### src/rtl/mmio_pwm_led_pkg.sv
// Shared register map, control bit positions and fade-step helpers for mmio_pwm_led.
// The fade feature itself is compiled in by MMIO_PWM_LED_FADE_EN (see mmio_pwm_led.sv).
package mmio_pwm_led_pkg;

    localparam logic [7:0] DUTY_BASE  = 8'h00;
    localparam logic [7:0] CTRL_OFF   = 8'h40;
    localparam logic [7:0] PRESC_OFF  = 8'h44;
    localparam logic [7:0] STATUS_OFF = 8'h48;
    localparam logic [7:0] FADE_OFF   = 8'h4C;

    localparam int EN_BIT    = 0;
    localparam int FADE_BITS = 8;

    typedef enum logic [1:0] {
        STEP_HOLD = 2'd0,
        STEP_UP   = 2'd1,
        STEP_DOWN = 2'd2
    } fade_step_e;

    function automatic logic [7:0] duty_off(input int ch);
        return DUTY_BASE + 8'(ch << 2);
    endfunction

    // Direction that moves the active duty one step toward its shadow without overshoot.
    function automatic fade_step_e fade_dir(input logic [31:0] active, input logic [31:0] target);
        if (active < target) begin
            return STEP_UP;
        end else if (active > target) begin
            return STEP_DOWN;
        end
        return STEP_HOLD;
    endfunction

endpackage

### src/rtl/mmio_pwm_led_pwm_channel.sv
// One PWM channel: shadow/active duty pair, fade stepper, compare and registered,
// polarity-adjusted output pin.
module pwm_channel
    import mmio_pwm_led_pkg::*;
#(
    parameter int PWM_BITS   = 8,
    parameter int ACTIVE_LOW = 1
) (
    input  logic                clk,
    input  logic                reset,
    input  logic                en,
    input  logic                load,
    input  logic                step,
    input  logic                bypass,
    input  logic                wr,
    input  logic [PWM_BITS-1:0] wdata,
    input  logic [PWM_BITS-1:0] cnt,
    output logic [PWM_BITS-1:0] shadow,
    output logic                pwm_out
);

    localparam logic [PWM_BITS-1:0] FULL    = '1;
    localparam logic                OFF_LVL = (ACTIVE_LOW != 0);

    logic [PWM_BITS-1:0] active;
    logic                on;
    fade_step_e          dir;

    always_ff @(posedge clk or negedge reset) begin
        if (!reset) begin
            shadow <= '0;
        end else if (wr) begin
            shadow <= wdata;
        end
    end

    always_comb begin
        dir = fade_dir(32'(active), 32'(shadow));
    end

    // A write landing on the wrap edge goes straight into the period it starts.
    always_ff @(posedge clk or negedge reset) begin
        if (!reset) begin
            active <= '0;
        end else if (wr && bypass) begin
            active <= wdata;
        end else if (load) begin
            active <= shadow;
        end else if (step) begin
            case (dir)
                STEP_UP:   active <= active + 1'b1;
                STEP_DOWN: active <= active - 1'b1;
                default:   active <= active;
            endcase
        end
    end

    // All-ones duty means a true 100% rather than 255/256.
    assign on = (active == FULL) || (cnt < active);

    always_ff @(posedge clk or negedge reset) begin
        if (!reset) begin
            pwm_out <= OFF_LVL;
        end else begin
            pwm_out <= (en && on) ? !OFF_LVL : OFF_LVL;
        end
    end

endmodule

### src/rtl/mmio_pwm_led.sv
// Memory-mapped multi-channel PWM for the board LED/RGB pins: bus decode, read mux,
// prescaler and shared PWM counter. Define MMIO_PWM_LED_FADE_EN to build the FADE register.
module mmio_pwm_led
    import mmio_pwm_led_pkg::*;
#(
    parameter int NUM_CH     = 4,
    parameter int PWM_BITS   = 8,
    parameter int PRESC_BITS = 16,
    parameter int ACTIVE_LOW = 1
) (
    input  logic              clk,
    input  logic              reset,
    input  logic              sel,
    input  logic              we,
    input  logic [7:0]        addr,
    input  logic [31:0]       wdata,
    output logic [31:0]       rdata,
    output logic              rvalid,
    output logic [NUM_CH-1:0] pwm_out,
    output logic              period_tick
);

    localparam logic [PWM_BITS-1:0] CNT_MAX = '1;

    logic [7:0]            off;
    logic                  wr;
    logic                  rd;
    logic                  ctrl_wr;
    logic                  presc_wr;
    logic [NUM_CH-1:0]     duty_wr;
    logic                  en;
    logic                  en_q;
    logic [PRESC_BITS-1:0] presc;
    logic [PRESC_BITS-1:0] presc_cnt;
    logic [PWM_BITS-1:0]   cnt;
    logic                  tick;
    logic                  wrap;
    logic                  load_wrap;
    logic                  load;
    logic                  step;
    logic [31:0]           fade_rd;
    logic [31:0]           rd_mux;
    logic [PWM_BITS-1:0]   shadow [NUM_CH];
    logic                  unused_bits;

    assign unused_bits = &{1'b0, addr[1:0], wdata};

    assign off      = {addr[7:2], 2'b00};
    assign wr       = sel && we;
    assign rd       = sel && !we;
    assign ctrl_wr  = wr && (off == CTRL_OFF);
    assign presc_wr = wr && (off == PRESC_OFF);

    for (genvar i = 0; i < NUM_CH; i++) begin : g_dec
        assign duty_wr[i] = wr && (off == duty_off(i));
    end

    always_ff @(posedge clk or negedge reset) begin
        if (!reset) begin
            en    <= 1'b0;
            en_q  <= 1'b0;
            presc <= '0;
        end else begin
            en_q <= en;
            if (ctrl_wr) begin
                en <= wdata[EN_BIT];
            end
            if (presc_wr) begin
                presc <= wdata[PRESC_BITS-1:0];
            end
        end
    end

    assign tick = en && (presc_cnt == presc);
    assign wrap = tick && (cnt == CNT_MAX);

    always_ff @(posedge clk or negedge reset) begin
        if (!reset) begin
            presc_cnt   <= '0;
            cnt         <= '0;
            period_tick <= 1'b0;
        end else begin
            if (!en || presc_wr || tick) begin
                presc_cnt <= '0;
            end else begin
                presc_cnt <= presc_cnt + 1'b1;
            end
            if (!en) begin
                cnt <= '0;
            end else if (tick) begin
                cnt <= cnt + 1'b1;
            end
            period_tick <= wrap;
        end
    end

`ifdef MMIO_PWM_LED_FADE_EN
    logic [FADE_BITS-1:0] fade;
    logic [FADE_BITS-1:0] fade_cnt;
    logic                 fade_wr;
    logic                 fade_hit;

    assign fade_wr  = wr && (off == FADE_OFF);
    assign fade_hit = ({1'b0, fade_cnt} + 1'b1) >= {1'b0, fade};

    always_ff @(posedge clk or negedge reset) begin
        if (!reset) begin
            fade     <= '0;
            fade_cnt <= '0;
        end else begin
            if (fade_wr) begin
                fade <= wdata[FADE_BITS-1:0];
            end
            if (!en) begin
                fade_cnt <= '0;
            end else if (wrap) begin
                fade_cnt <= ((fade == '0) || fade_hit) ? '0 : fade_cnt + 1'b1;
            end
        end
    end

    // FADE=0 degenerates to the plain load-at-wrap behaviour, bypass included.
    assign load_wrap = wrap && (fade == '0);
    assign step      = wrap && (fade != '0) && fade_hit;
    assign fade_rd   = 32'(fade);
`else
    assign load_wrap = wrap;
    assign step      = 1'b0;
    assign fade_rd   = '0;
`endif

    // While disabled (and on the first enabled cycle) active tracks shadow, so the
    // first compare after enabling already uses the programmed duty.
    assign load = !en_q || load_wrap;

    for (genvar i = 0; i < NUM_CH; i++) begin : g_ch
        pwm_channel #(
            .PWM_BITS  (PWM_BITS),
            .ACTIVE_LOW(ACTIVE_LOW)
        ) u_ch (
            .clk    (clk),
            .reset  (reset),
            .en     (en),
            .load   (load),
            .step   (step),
            .bypass (load_wrap),
            .wr     (duty_wr[i]),
            .wdata  (wdata[PWM_BITS-1:0]),
            .cnt    (cnt),
            .shadow (shadow[i]),
            .pwm_out(pwm_out[i])
        );
    end

    always_comb begin
        rd_mux = '0;
        case (off)
            CTRL_OFF:   rd_mux[EN_BIT] = en;
            PRESC_OFF:  rd_mux[PRESC_BITS-1:0] = presc;
            STATUS_OFF: rd_mux[PWM_BITS-1:0] = cnt;
            FADE_OFF:   rd_mux = fade_rd;
            default: begin
                for (int i = 0; i < NUM_CH; i++) begin
                    if (off == duty_off(i)) begin
                        rd_mux[PWM_BITS-1:0] = shadow[i];
                    end
                end
            end
        endcase
    end

    always_ff @(posedge clk or negedge reset) begin
        if (!reset) begin
            rdata  <= '0;
            rvalid <= 1'b0;
        end else begin
            rvalid <= rd;
            if (rd) begin
                rdata <= rd_mux;
            end
        end
    end

endmodule

### config.mk
export PLATFORM = asap7
export DESIGN_NAME = mmio_pwm_led
export DESIGN_NICKNAME = d
export VERILOG_FILES = /design/src/rtl/mmio_pwm_led_pkg.sv /design/src/rtl/mmio_pwm_led_pwm_channel.sv /design/src/rtl/mmio_pwm_led.sv
export SDC_FILE = /design/constraint.sdc
export NUM_CORES = 1
export LEC_CHECK = 0
export BUFFER_PORTS_ARGS = -buffer_cell BUFx2_ASAP7_75t_R
export CORE_ASPECT_RATIO = 1.25
export CORE_MARGIN = 1.5
export CORE_UTILIZATION = 50
export CORNER = WC
export DETAILED_ROUTE_END_ITERATION = 8
export PLACE_DENSITY_LB_ADDON = 0.12
export SLEW_MARGIN = 5
export SYNTH_ARGS = -nofsm -noshare
export SYNTH_HDL_FRONTEND = slang
export SYNTH_SLANG_ARGS = --single-unit
### constraint.sdc
# times in ps, capacitances in fF
create_clock -name clk -period 683 [get_ports clk]
set_input_delay 68.3 -clock clk [delete_from_list [all_inputs] [get_ports clk]]
set_output_delay 68.3 -clock clk [all_outputs]
set_load 2 [all_outputs]
Yosys cells after proc, flatten, opt, wreduce, memory -nomap -nowiden
Index checks and enable logic that the tools add are counted.
- $lt $le $gt $ge: 4
- reduce and logical (&&, ||, !) cells: 34
- muxes and demuxes: 22
- $add $sub $neg: 2
- equality and inequality tests: 14
- operators by type and width (kind ; number):
    8-bit two-way mux ; 15
    8-bit equality test, second input constant ; 5
    8-bit less-than comparator ; 4
    6-bit by 5-bit equality test with 1-bit output, second input constant ; 4
    7-bit one-hot mux with 3 select lines ; 1
    1-bit logical AND ; 18
    16-bit by 1-bit adder with 16-bit output, second input constant ; 1
    16-bit equality test ; 1
    16-bit two-way mux ; 1
    6-bit by 2-bit equality test with 1-bit output, second input constant ; 2
    8-bit by 1-bit adder with 8-bit output, second input constant ; 1
    8-bit zero test ; 1
    2-bit nonzero test ; 4
    1-bit logical OR ; 7
    6-bit by 1-bit equality test with 1-bit output, second input constant ; 1
    1-bit two-way mux ; 4
    1-bit one-hot mux with 4 select lines ; 1
    1-bit zero test ; 3
    2-bit by 1-bit inequality test with 1-bit output, second input constant ; 1
    2-bit OR reduction ; 1
- word-level logic and storage cells: 96
- register bits: 128
- output and inout bits: 38

Depth between registers and ports, before layout
Gate-level depths: netlist of the first run.
- word-level depth: 6
- gate-level depth with buffers: 9

Hierarchy
From an unflattened synthesis of the first run, not the netlist that was laid out.
- cell total of the unflattened synthesis: 1038
- area, all modules: 143.103 um2
- modules (own cells, without submodules) (module ; area each (um2) ; seq. area each (um2) ; cells each ; times used):
    pwm_channel ; 22.978 ; 6.444 ; 173 ; 4
    mmio_pwm_led ; 51.190 ; 22.745 ; 346 ; 1

Least setup slack after synthesis of the first run
No wires, ideal clock.
- path type: flip-flop to flip-flop
- start: reg presc_cnt[0]
- end: reg presc_cnt[15]
- setup slack: 71.0 ps
- cell stages (with the launch flop): 8
- data required time: 649.7 ps
- arrival time: 578.6 ps
- library setup time: 33.3 ps
- clock period less this slack: 612.0 ps
- cells stage by stage: DFFASRHQNx1 -> OR5x2 -> OR5x2 -> OR4x2 -> OR3x1 -> OR2x2 -> XOR2x2 -> AND2x4
- word-level cells in the longest chain between the ends: 4
- elaborated cells between the ends (all ways): 5
- those cells by class: add/sub (1); eq/ne (1); mux (1); reduce/logical (2)
- ends and longest elaborated chain (element ; RTL line ; RTL):
    start, declared ; mmio_pwm_led.sv:34 ; logic [PRESC_BITS-1:0] presc_cnt;
    start signal, assigned ; mmio_pwm_led.sv:86 ; presc_cnt <= presc_cnt + 1'b1;
    branches (longest 3 deep; another with 16-bit by 1-bit adder with 16-bit output) ; n/a ;
    16-bit two-way mux (*) ; mmio_pwm_led.sv:83 ; if (!en || presc_wr || tick) begin
Every way passes the cells marked *.
A chain may end at the register's enable or synchronous reset.

Worst setup path in the final report of the first run
- start: reg presc_cnt[2]
- end: reg presc_cnt[15]
The elaborated chain is that of the path after synthesis.

==> results.json, run 1 <==
{
  "die_area_um2": 295,
  "cts.repair.resized": 0,
  "critPathMaxFanout": 5,
  "final_cell_mix": "128 x DFFASRHQNx1, 128 x TIEHIx1, 93 x BUFx2",
  "slowest_delay_ps": 115,
  "synth_cells": 680,
  "cts_num_sinks": 128,
  "root_buffer": "BUFx4",
  "fp.dieW_um": 15.7,
  "rows": 58,
  "dr.pass1.iters": 4,
  "setup_tns_ps": 0,
  "placed_cells": 958,
  "status": "completed",
  "critPathMostFrequentCell": "OR5x2",
  "routabilityCongestion": 0.573,
  "grtUsageTotal_pct": 9.55,
  "crit_path_end_kind": "flip-flop",
  "start_kind": "flip-flop",
  "m3WireLength_um": 1270,
  "crit_path_top_delay_cell": "DFFASRHQNx1",
  "synth_top_area_share_pct": 48.4,
  "syn_area_um2": 100,
  "rsz0062_at_grt": "no",
  "drtAntennaViolNets": 0,
  "min_period_ps": 635,
  "place_area_um2": 111,
  "reg2reg_from": "presc_cnt[2]",
  "drive_above_1_share_pct": 26.6,
  "numPortBuffers": 47,
  "reg2reg_slack_ps": 48,
  "seqCellArea_um2": 48.5,
  "grt_pass1_wl_um": 3570,
  "postCtsHoldBufs": 21,
  "fmax_mhz": 1580,
  "clockBufferDepth": 2,
  "post-dp-hpwl_um": 1730,
  "layout.nets": 930,
  "dp_slack_ps": 56.8,
  "num_antenna_cells": 0,
  "wl_m2_um": 760,
  "final.fill_count": 1055,
  "fp.coreArea_um2": 198,
  "syn_area_per_cell_um2": 0.147,
  "cts_tree": "done",
  "synth-async-reset-ratio_pct": 100,
  "drt_iter0_drc": 275,
  "leakagePower_nw": 1190,
  "crit_chain": "OR5x2 > OR5x2 > OR4x2 > OR3x1 > OR2x2 > XOR2x2 > AND2x4",
  "synth_seq_cells": 128,
  "hold_violations": 0,
  "routed_wl_um": 2320,
  "relSlewSlack_pct": 27.1,
  "powerDensity_nw_per_um2": 4180,
  "r2r_cells": 7,
  "viasPerCell": 7.12,
  "fin_util_pct": 59.8,
  "setup_viol": 0,
  "rr_endpoint": "presc_cnt[15]",
  "grt_max_degree": 76,
  "cts-htree-levels": 4,
  "clock_skew_ps": 8.71,
  "critPathRequiredTime_ps": 773,
  "die_h_um": 18.8,
  "peakVddDrop_mv": 1.95,
  "yosys_warnings": 1,
  "drv_slew": 0,
  "hp-class": "in2async",
  "ioPinCount": 82,
  "areaGrowthSynthToFinish_pct": 18.0,
  "final.period_utilization_pct": 92.9,
  "cp_data_arrival_time_ps": 725,
  "ys_types": 36,
  "num_vias": 7227,
  "drc": 0,
  "setup_ws_ps": 48.2,
  "drv_cap": 0,
  "post_drt_wl_per_cell_um": 2.29,
  "p_total_mw": 0.495,
  "synthTopCellsByArea": "DFFASRHQNx1 48%, AO21x1 6.9%, AND2x2 3.7%",
  "crit_family": "simple AND/OR/NAND/NOR gates",
  "seq_area_frac_synth_pct": 48.4,
  "finalNonFillerCells": 1015,
  "m4_length_um": 209,
  "holdWs_ps": 9.49,
  "cts.reportedPaths.clkPinSlew_ps": 23,
  "initial_core_util_pct": 50.7,
  "grt_overflow": 0,
  "clk_latency_ps": 124,
  "post-cts-setup-buffers": 0,
  "crit_type": "reg2reg",
  "cts_buffers": 17,
  "cp_num_buf_inv": 0,
  "worst_pin_slew_ps": 233,
  "yosysTopAreaCell": "DFFASRHQNx1",
  "finalInstanceArea_um2": 118,
  "multi_input_area_um2": 44.2,
  "grt_pass1_vias": 6621,
  "synth_flop_cell": "DFFASRHQNx1"
}
[how the worst max path moves through the flow]
stage	to	from	slack [ps]	cells past startpoint
after floorplan	presc_cnt[15]	presc_cnt[0]	71	7
after global placement	presc_cnt[15]	presc_cnt[2]	66	7
after detailed placement	presc_cnt[15]	presc_cnt[2]	57	7
after CTS	presc_cnt[15]	presc_cnt[2]	48	7
after global routing	presc_cnt[15]	presc_cnt[2]	37	7
final	presc_cnt[15]	presc_cnt[2]	48	7
[cells by family (layout without fill, tap and decap cells)]
kind of cell / Yosys count / count (layout) / share of synthesized area (%)
AOI/OAI and AO/OA: 198 / 198 / 22.4
xor gates and xnor gates: 23 / 23 / 3.68
adders and majority gates: 9 / 9 / 1.18
buffers and inverters: 135 / 212 / 7.39
DFF: 128 / 128 / 48.4
other: 2 / 144 / 0.0873
and+or+nand+nor: 185 / 185 / 16.9
[metal layers]
layer	up-vias	part of all wire (%)	global-route usage [%]
M1	2603	-	-
M2	4093	33	19.9
M3	463	55	21.2
M4	68	9.0	2.37
M5	0	3.3	2.79
M6	0	0	0
M7	-	0	0
[synthesized netlist by cell type, drive strengths merged (15+ instances only)]
| library cell | count |
|---|---|
| OR3 | 24 |
| INV | 84 |
| AND2 | 43 |
| XOR2 | 20 |
| AO21 | 79 |
| AND3 | 17 |
| AOI21 | 17 |
| OA21 | 15 |
| DFFASRHQN | 128 |
| OAI22 | 22 |
| AO221 | 18 |
| NAND2 | 21 |
| AOI22 | 16 |
| NOR2 | 36 |
| OR4 | 28 |
| BUF | 51 |
[layout make-up]
class / instances / area share, %
Inverter: 84 / 3.11
Timing Repair Buffer: 96 / 6.05
Clock buffer: 21 / 3.44
Clock inverter: 11 / 0.826
Tie cell: 144 / 5.32
Multi-Input combinational cell: 415 / 37.4
Sequential cell: 128 / 41.0
Tap cell: 116 / 2.86
[report_power, final]
group          switching [mW]  total, mW  internal, mW
Combinational          0.0495      0.115        0.0647
Sequential             0.0324      0.203         0.170
Clock                  0.0741      0.177         0.102
[state kept, by name (all words and copies together) (netlist names)]
name	flops
cnt	8
en	1
en_q	1
g_ch.u_ch.active	32
g_ch.u_ch.pwm_out	4
g_ch.u_ch.shadow	32
period_tick	1
presc	16
presc_cnt	16
rdata	16
rvalid	1
[worst reg2reg max path: stages, from the launching register on]
cell,delay (ps)
DFFASRHQNx1,115
OR5x2,106
OR5x2,107
OR4x2,86
OR3x1,63
OR2x2,46
XOR2x2,51
AND2x4,26
Power figures use the tool's default switching activity.
==> run 2: changes to the inputs <==
BUFFER_PORTS_ARGS = default   (was -buffer_cell BUFx2_ASAP7_75t_R)
DONT_BUFFER_PORTS = 1   (was default)
==> run 2 against run 1 <==
Against the previous run: die area is the same; clock power is 2% lower; combinational power about the same; design area decreased by 1.5%; global-route usage about the same; via count down 1.9%; register-to-register slack better by 3 ps; final cell count down 2.2%; flip-flop and latch count unchanged; sequential power is essentially flat; critical path type unchanged; critical endpoint unchanged; largest cell class unchanged.
==> results.json, run 2 (synthesized netlist as in run 1, its figures left out) <==
{
  "drv_slew": 0,
  "routed_wl_um": 2330,
  "grt_max_degree": 129,
  "p_int_mw": 0.329,
  "finalNonFillerCells": 993,
  "cts.reportedPaths.clkPinSlew_ps": 24,
  "grtUsageTotal_pct": 9.53,
  "post-cts-setup-buffers": 0,
  "crit_type": "reg2reg",
  "clk_latency_ps": 126,
  "rows": 58,
  "drive_above_1_share_pct": 24.7,
  "ioPinCount": 82,
  "numPortBuffers": 0,
  "dr.pass1.iters": 4,
  "cts_tree": "done",
  "status": "completed",
  "power_frac_seq_pct": 41.2,
  "die_h_um": 18.8,
  "reg2reg_slack_ps": 51,
  "viasPerCell": 7.14,
  "powerDensity_nw_per_um2": 4200,
  "drv_cap": 0,
  "worst_pin_slew_ps": 281,
  "post-dp-hpwl_um": 1680,
  "setup_ws_ps": 51.3,
  "r2r_cells": 7,
  "cp_data_arrival_time_ps": 722,
  "final_cell_mix": "128 x DFFASRHQNx1, 128 x TIEHIx1, 84 x INVx1",
  "relSlewSlack_pct": 12.1,
  "routabilityCongestion": 0.567,
  "clock_skew_ps": 8.97,
  "hp-class": "in2async",
  "grt_pass1_wl_um": 3560,
  "fp.dieW_um": 15.7,
  "swShare_pct": 32.6,
  "initial_core_util_pct": 50.7,
  "setup_tns_ps": 0,
  "cts-htree-levels": 4,
  "peakVddDrop_mv": 1.95,
  "grt_pass1_vias": 6597,
  "final.period_utilization_pct": 92.5,
  "setup_viol": 0,
  "finalInstanceArea_um2": 117,
  "rsz0062_at_grt": "no",
  "start_kind": "flip-flop",
  "critPathMaxFanout": 5,
  "clkPwrFrac_pct": 35.4,
  "hold_violations": 0,
  "holdWs_ps": 7.44,
  "clockBufferDepth": 2,
  "min_period_ps": 632,
  "final.fill_count": 1027,
  "place_area_um2": 108,
  "dp_slack_ps": 62.4,
  "multi_input_area_um2": 44.2,
  "switchingPower_mw": 0.160,
  "die_area_um2": 295,
  "drt_iter0_drc": 229,
  "leakagePower_nw": 1170,
  "post_drt_wl_per_cell_um": 2.34,
  "p_comb_share_pct": 23.4,
  "rr_endpoint": "presc_cnt[15]",
  "placed_cells": 907,
  "cts_num_sinks": 128,
  "num_vias": 7089,
  "root_buffer": "BUFx4",
  "critPathRequiredTime_ps": 774,
  "reg2reg_from": "presc_cnt[3]",
  "fmax_mhz": 1580,
  "seqCellArea_um2": 48.5,
  "cts_buffers": 17,
  "layout.nets": 908,
  "fin_util_pct": 58.9,
  "p_total_mw": 0.490,
  "drc": 0,
  "num_antenna_cells": 0,
  "crit_path_end_kind": "flip-flop",
  "fp.coreArea_um2": 198,
  "grt_overflow": 0,
  "areaGrowthSynthToFinish_pct": 16.3,
  "top_regs": "g_ch.u_ch.active (32), g_ch.u_ch.shadow (32)",
  "drtAntennaViolNets": 0
}
run 2: cell types whose count changed in the layout (fill, tap and decap cells not counted), sizes merged:
cell,previous run,this run
BUF,117,92
INV,95,98
run 2: area by class of cell:
cell class,count,share of cell area (%)
timing repair buffer,74,4.78
inverter,84,3.15
sequential,128,41.6
clock buffer,18,3.06
tap,116,2.90
multi-input combinational,415,37.9
clock inverter,14,1.14
tie,144,5.40
run 2: power groups by stage:
stage          logic, mW  clock network, mW  registers [mW]
2_1_floorplan     0.0945                  0           0.200
3_3_place_gp       0.102                  0           0.204
3_5_place_dp       0.103                  0           0.205
4_1_cts            0.114              0.175           0.202
5_1_grt            0.120              0.181           0.204
6_report           0.115              0.173           0.202
run 2: per-layer routing:
metal  wire length [um]  track usage (%)  vias up
M5                   58             2.30        0
M6                    0                0        0
M7                    0                0        -
M4                  229             2.64       62
M3                 1270             21.3      487
M2                  766             19.9     3981
M1                    -                -     2559
run 2: worst max path at each step:
stage / from / slack (ps) / endpoint / cells past startpoint
CTS: presc_cnt[3] / 52 / presc_cnt[15] / 7
global route: presc_cnt[3] / 42 / presc_cnt[15] / 7
global placement: presc_cnt[4] / 69 / presc_cnt[15] / 7
floorplan: presc_cnt[0] / 71 / presc_cnt[15] / 7
detailed placement: presc_cnt[3] / 62 / presc_cnt[15] / 7
finish: presc_cnt[3] / 51 / presc_cnt[15] / 7
run 2: worst max-delay path, stage by stage (launching register included):
cell and delay (ps):
DFFASRHQNx1 115, OR5x2 105, OR5x2 107, OR4x2 87, OR3x1 60, OR2x2 44
XOR2x2 51, AND2x4 26
run 2: what timing repair did:
action,in CTS,in global routing
endpoints found under the hold margin,209,1
hold buffers,53,1
endpoints found under the setup margin,0,0
==> run 3: changes to the inputs <==
CORE_UTILIZATION = 38   (was 50)
clock period = 540 ps   (was 683 ps; I/O delays follow)
==> run 3 against run 2 <==
Against the previous run: the run now ends with setup timing unresolved; flip-flop and latch count is the same; total power is 33% higher; final cell count rose by 7.2%; register-to-register slack got worse by 61 ps; first-iteration DRC count is 8.3% lower; design area increased by 5.6%; critical path depth unchanged; setup slack worse by 61 ps; routed wire length up 8.3%; critical path type unchanged; critical endpoint unchanged; largest power group unchanged; highest routed layer unchanged.
==> results.json, run 3 (synthesized netlist as in run 1, its figures left out) <==
{
  "cts_num_sinks": 128,
  "drc": 0,
  "p_total_mw": 0.651,
  "top_regs": "g_ch.u_ch.active (32), g_ch.u_ch.shadow (32)",
  "num_antenna_cells": 0,
  "drtAntennaViolNets": 0,
  "root_buffer": "BUFx4",
  "reg2reg_slack_ps": -10,
  "grt_pass1_vias": 6601,
  "worst_pin_slew_ps": 130,
  "clock_skew_ps": 8.18,
  "crit_type": "reg2reg",
  "place_area_um2": 112,
  "layout.nets": 963,
  "grt_overflow": 0,
  "final_cell_mix": "128 x DFFASRHQNx1, 128 x TIEHIx1, 116 x BUFx2",
  "final.fill_count": 1360,
  "finalNonFillerCells": 1064,
  "rsz0062_at_grt": "yes",
  "dp_slack_ps": -4.75,
  "crit_path_end_kind": "flip-flop",
  "routabilityCongestion": 0.580,
  "fp.dieW_um": 17.5,
  "m4_length_um": 180,
  "viasPerCell": 6.78,
  "grtUsageTotal_pct": 8.29,
  "ioPinCount": 82,
  "wl_m2_um": 895,
  "final.period_utilization_pct": 102,
  "post-dp-hpwl_um": 1830,
  "drt_iter0_drc": 210,
  "fp.coreArea_um2": 258,
  "start_kind": "flip-flop",
  "cts-htree-levels": 4,
  "status": "complete, but fails checks",
  "peakVddDrop_mv": 1.96,
  "critPathMaxFanout": 3,
  "finalInstanceArea_um2": 123,
  "setup_tns_ps": -9.81,
  "cp_data_arrival_time_ps": 642,
  "initial_core_util_pct": 38.9,
  "holdWs_ps": 6.26,
  "clk_latency_ps": 125,
  "die_h_um": 21.2,
  "m3WireLength_um": 1380,
  "hold_violations": 0,
  "post_drt_wl_per_cell_um": 2.37,
  "die_area_um2": 371,
  "grt_pass1_wl_um": 3790,
  "num_vias": 7218,
  "leakagePower_nw": 1310,
  "fin_util_pct": 47.7,
  "rows": 66,
  "cts_tree": "done",
  "placed_cells": 966,
  "relSlewSlack_pct": 59.2,
  "routed_wl_um": 2520,
  "clockBufferDepth": 2,
  "hp-class": "in2reg",
  "cts_buffers": 17,
  "min_period_ps": 550,
  "drv_cap": 0,
  "setup_viol": 1,
  "fmax_mhz": 1820,
  "grt_max_degree": 129,
  "critPathRequiredTime_ps": 632,
  "setup_ws_ps": -9.81,
  "violations": "setup timing",
  "drive_above_1_share_pct": 29.4,
  "areaGrowthSynthToFinish_pct": 22.8,
  "powerDensity_nw_per_um2": 5290,
  "drv_slew": 0,
  "numPortBuffers": 0,
  "cts.reportedPaths.clkPinSlew_ps": 21,
  "dr.pass1.iters": 3
}
[run 3: changes by cell type in the layout (fill, tap and decap cells not counted), sizes merged]
cell / change
INV: -8
BUF: +63
[run 3: path summary, 6_finish.rpt]
path	from	endpoint	cells after the start
min in group asynchronous	reset	g_ch[1].u_ch.active[7]	5
setup / recovery	presc_cnt[3]	presc_cnt[15]	7
hold / removal	sel	rdata[0]	4
max in group asynchronous	reset	g_ch[2].u_ch.pwm_out	5
setup reg to reg	presc_cnt[3]	presc_cnt[15]	7
hold reg to reg	rdata[10]	rdata[10]	1
[run 3: worst max-delay path: stages (launching register included)]
cell and delay [ps]:
DFFASRHQNx1 103, OR5x2 94, OR5x2 80, OR4x2 72
OR3x1 51, OR2x2 41, XOR2x2 50, AND2x4 27
[run 3: where the power goes]
part	switching (mW)	total (mW)	internal [mW]
clock	0.0889	0.240	0.151
sequential	0.0371	0.253	0.216
combinational	0.0679	0.159	0.0899
[run 3: routing by layer]
metal  track usage [%]  share of wire, %  up-vias
M1                   -                 -     2669
M7                   0                 0        -
M2                17.3                36     4137
M3                18.4                55      352
M6                   0                 0        0
M4                2.28               7.1       60
M5                1.97               2.4        0
[run 3: repair_timing]
item / 4_1_cts / 5_1_grt
setup buffers: 1 / 7
endpoints found under the setup margin: 8 / 32
cloned: 1 / 0
pin swaps: 2 / 15
hold buffers: 53 / 3
endpoints found under the hold margin: 209 / 41
[run 3: area by class of cell]
type | instances | area, um^2 | area share (%)
clock buffer | 26 | 4.96 | 4.03
timing repair buffer | 129 | 10.9 | 8.90
tap | 132 | 3.85 | 3.13
inverter | 84 | 3.67 | 2.99
clock inverter | 6 | 0.481 | 0.391
multi-input combinational | 415 | 44.4 | 36.0
sequential | 128 | 48.5 | 39.4
tie | 144 | 6.30 | 5.12
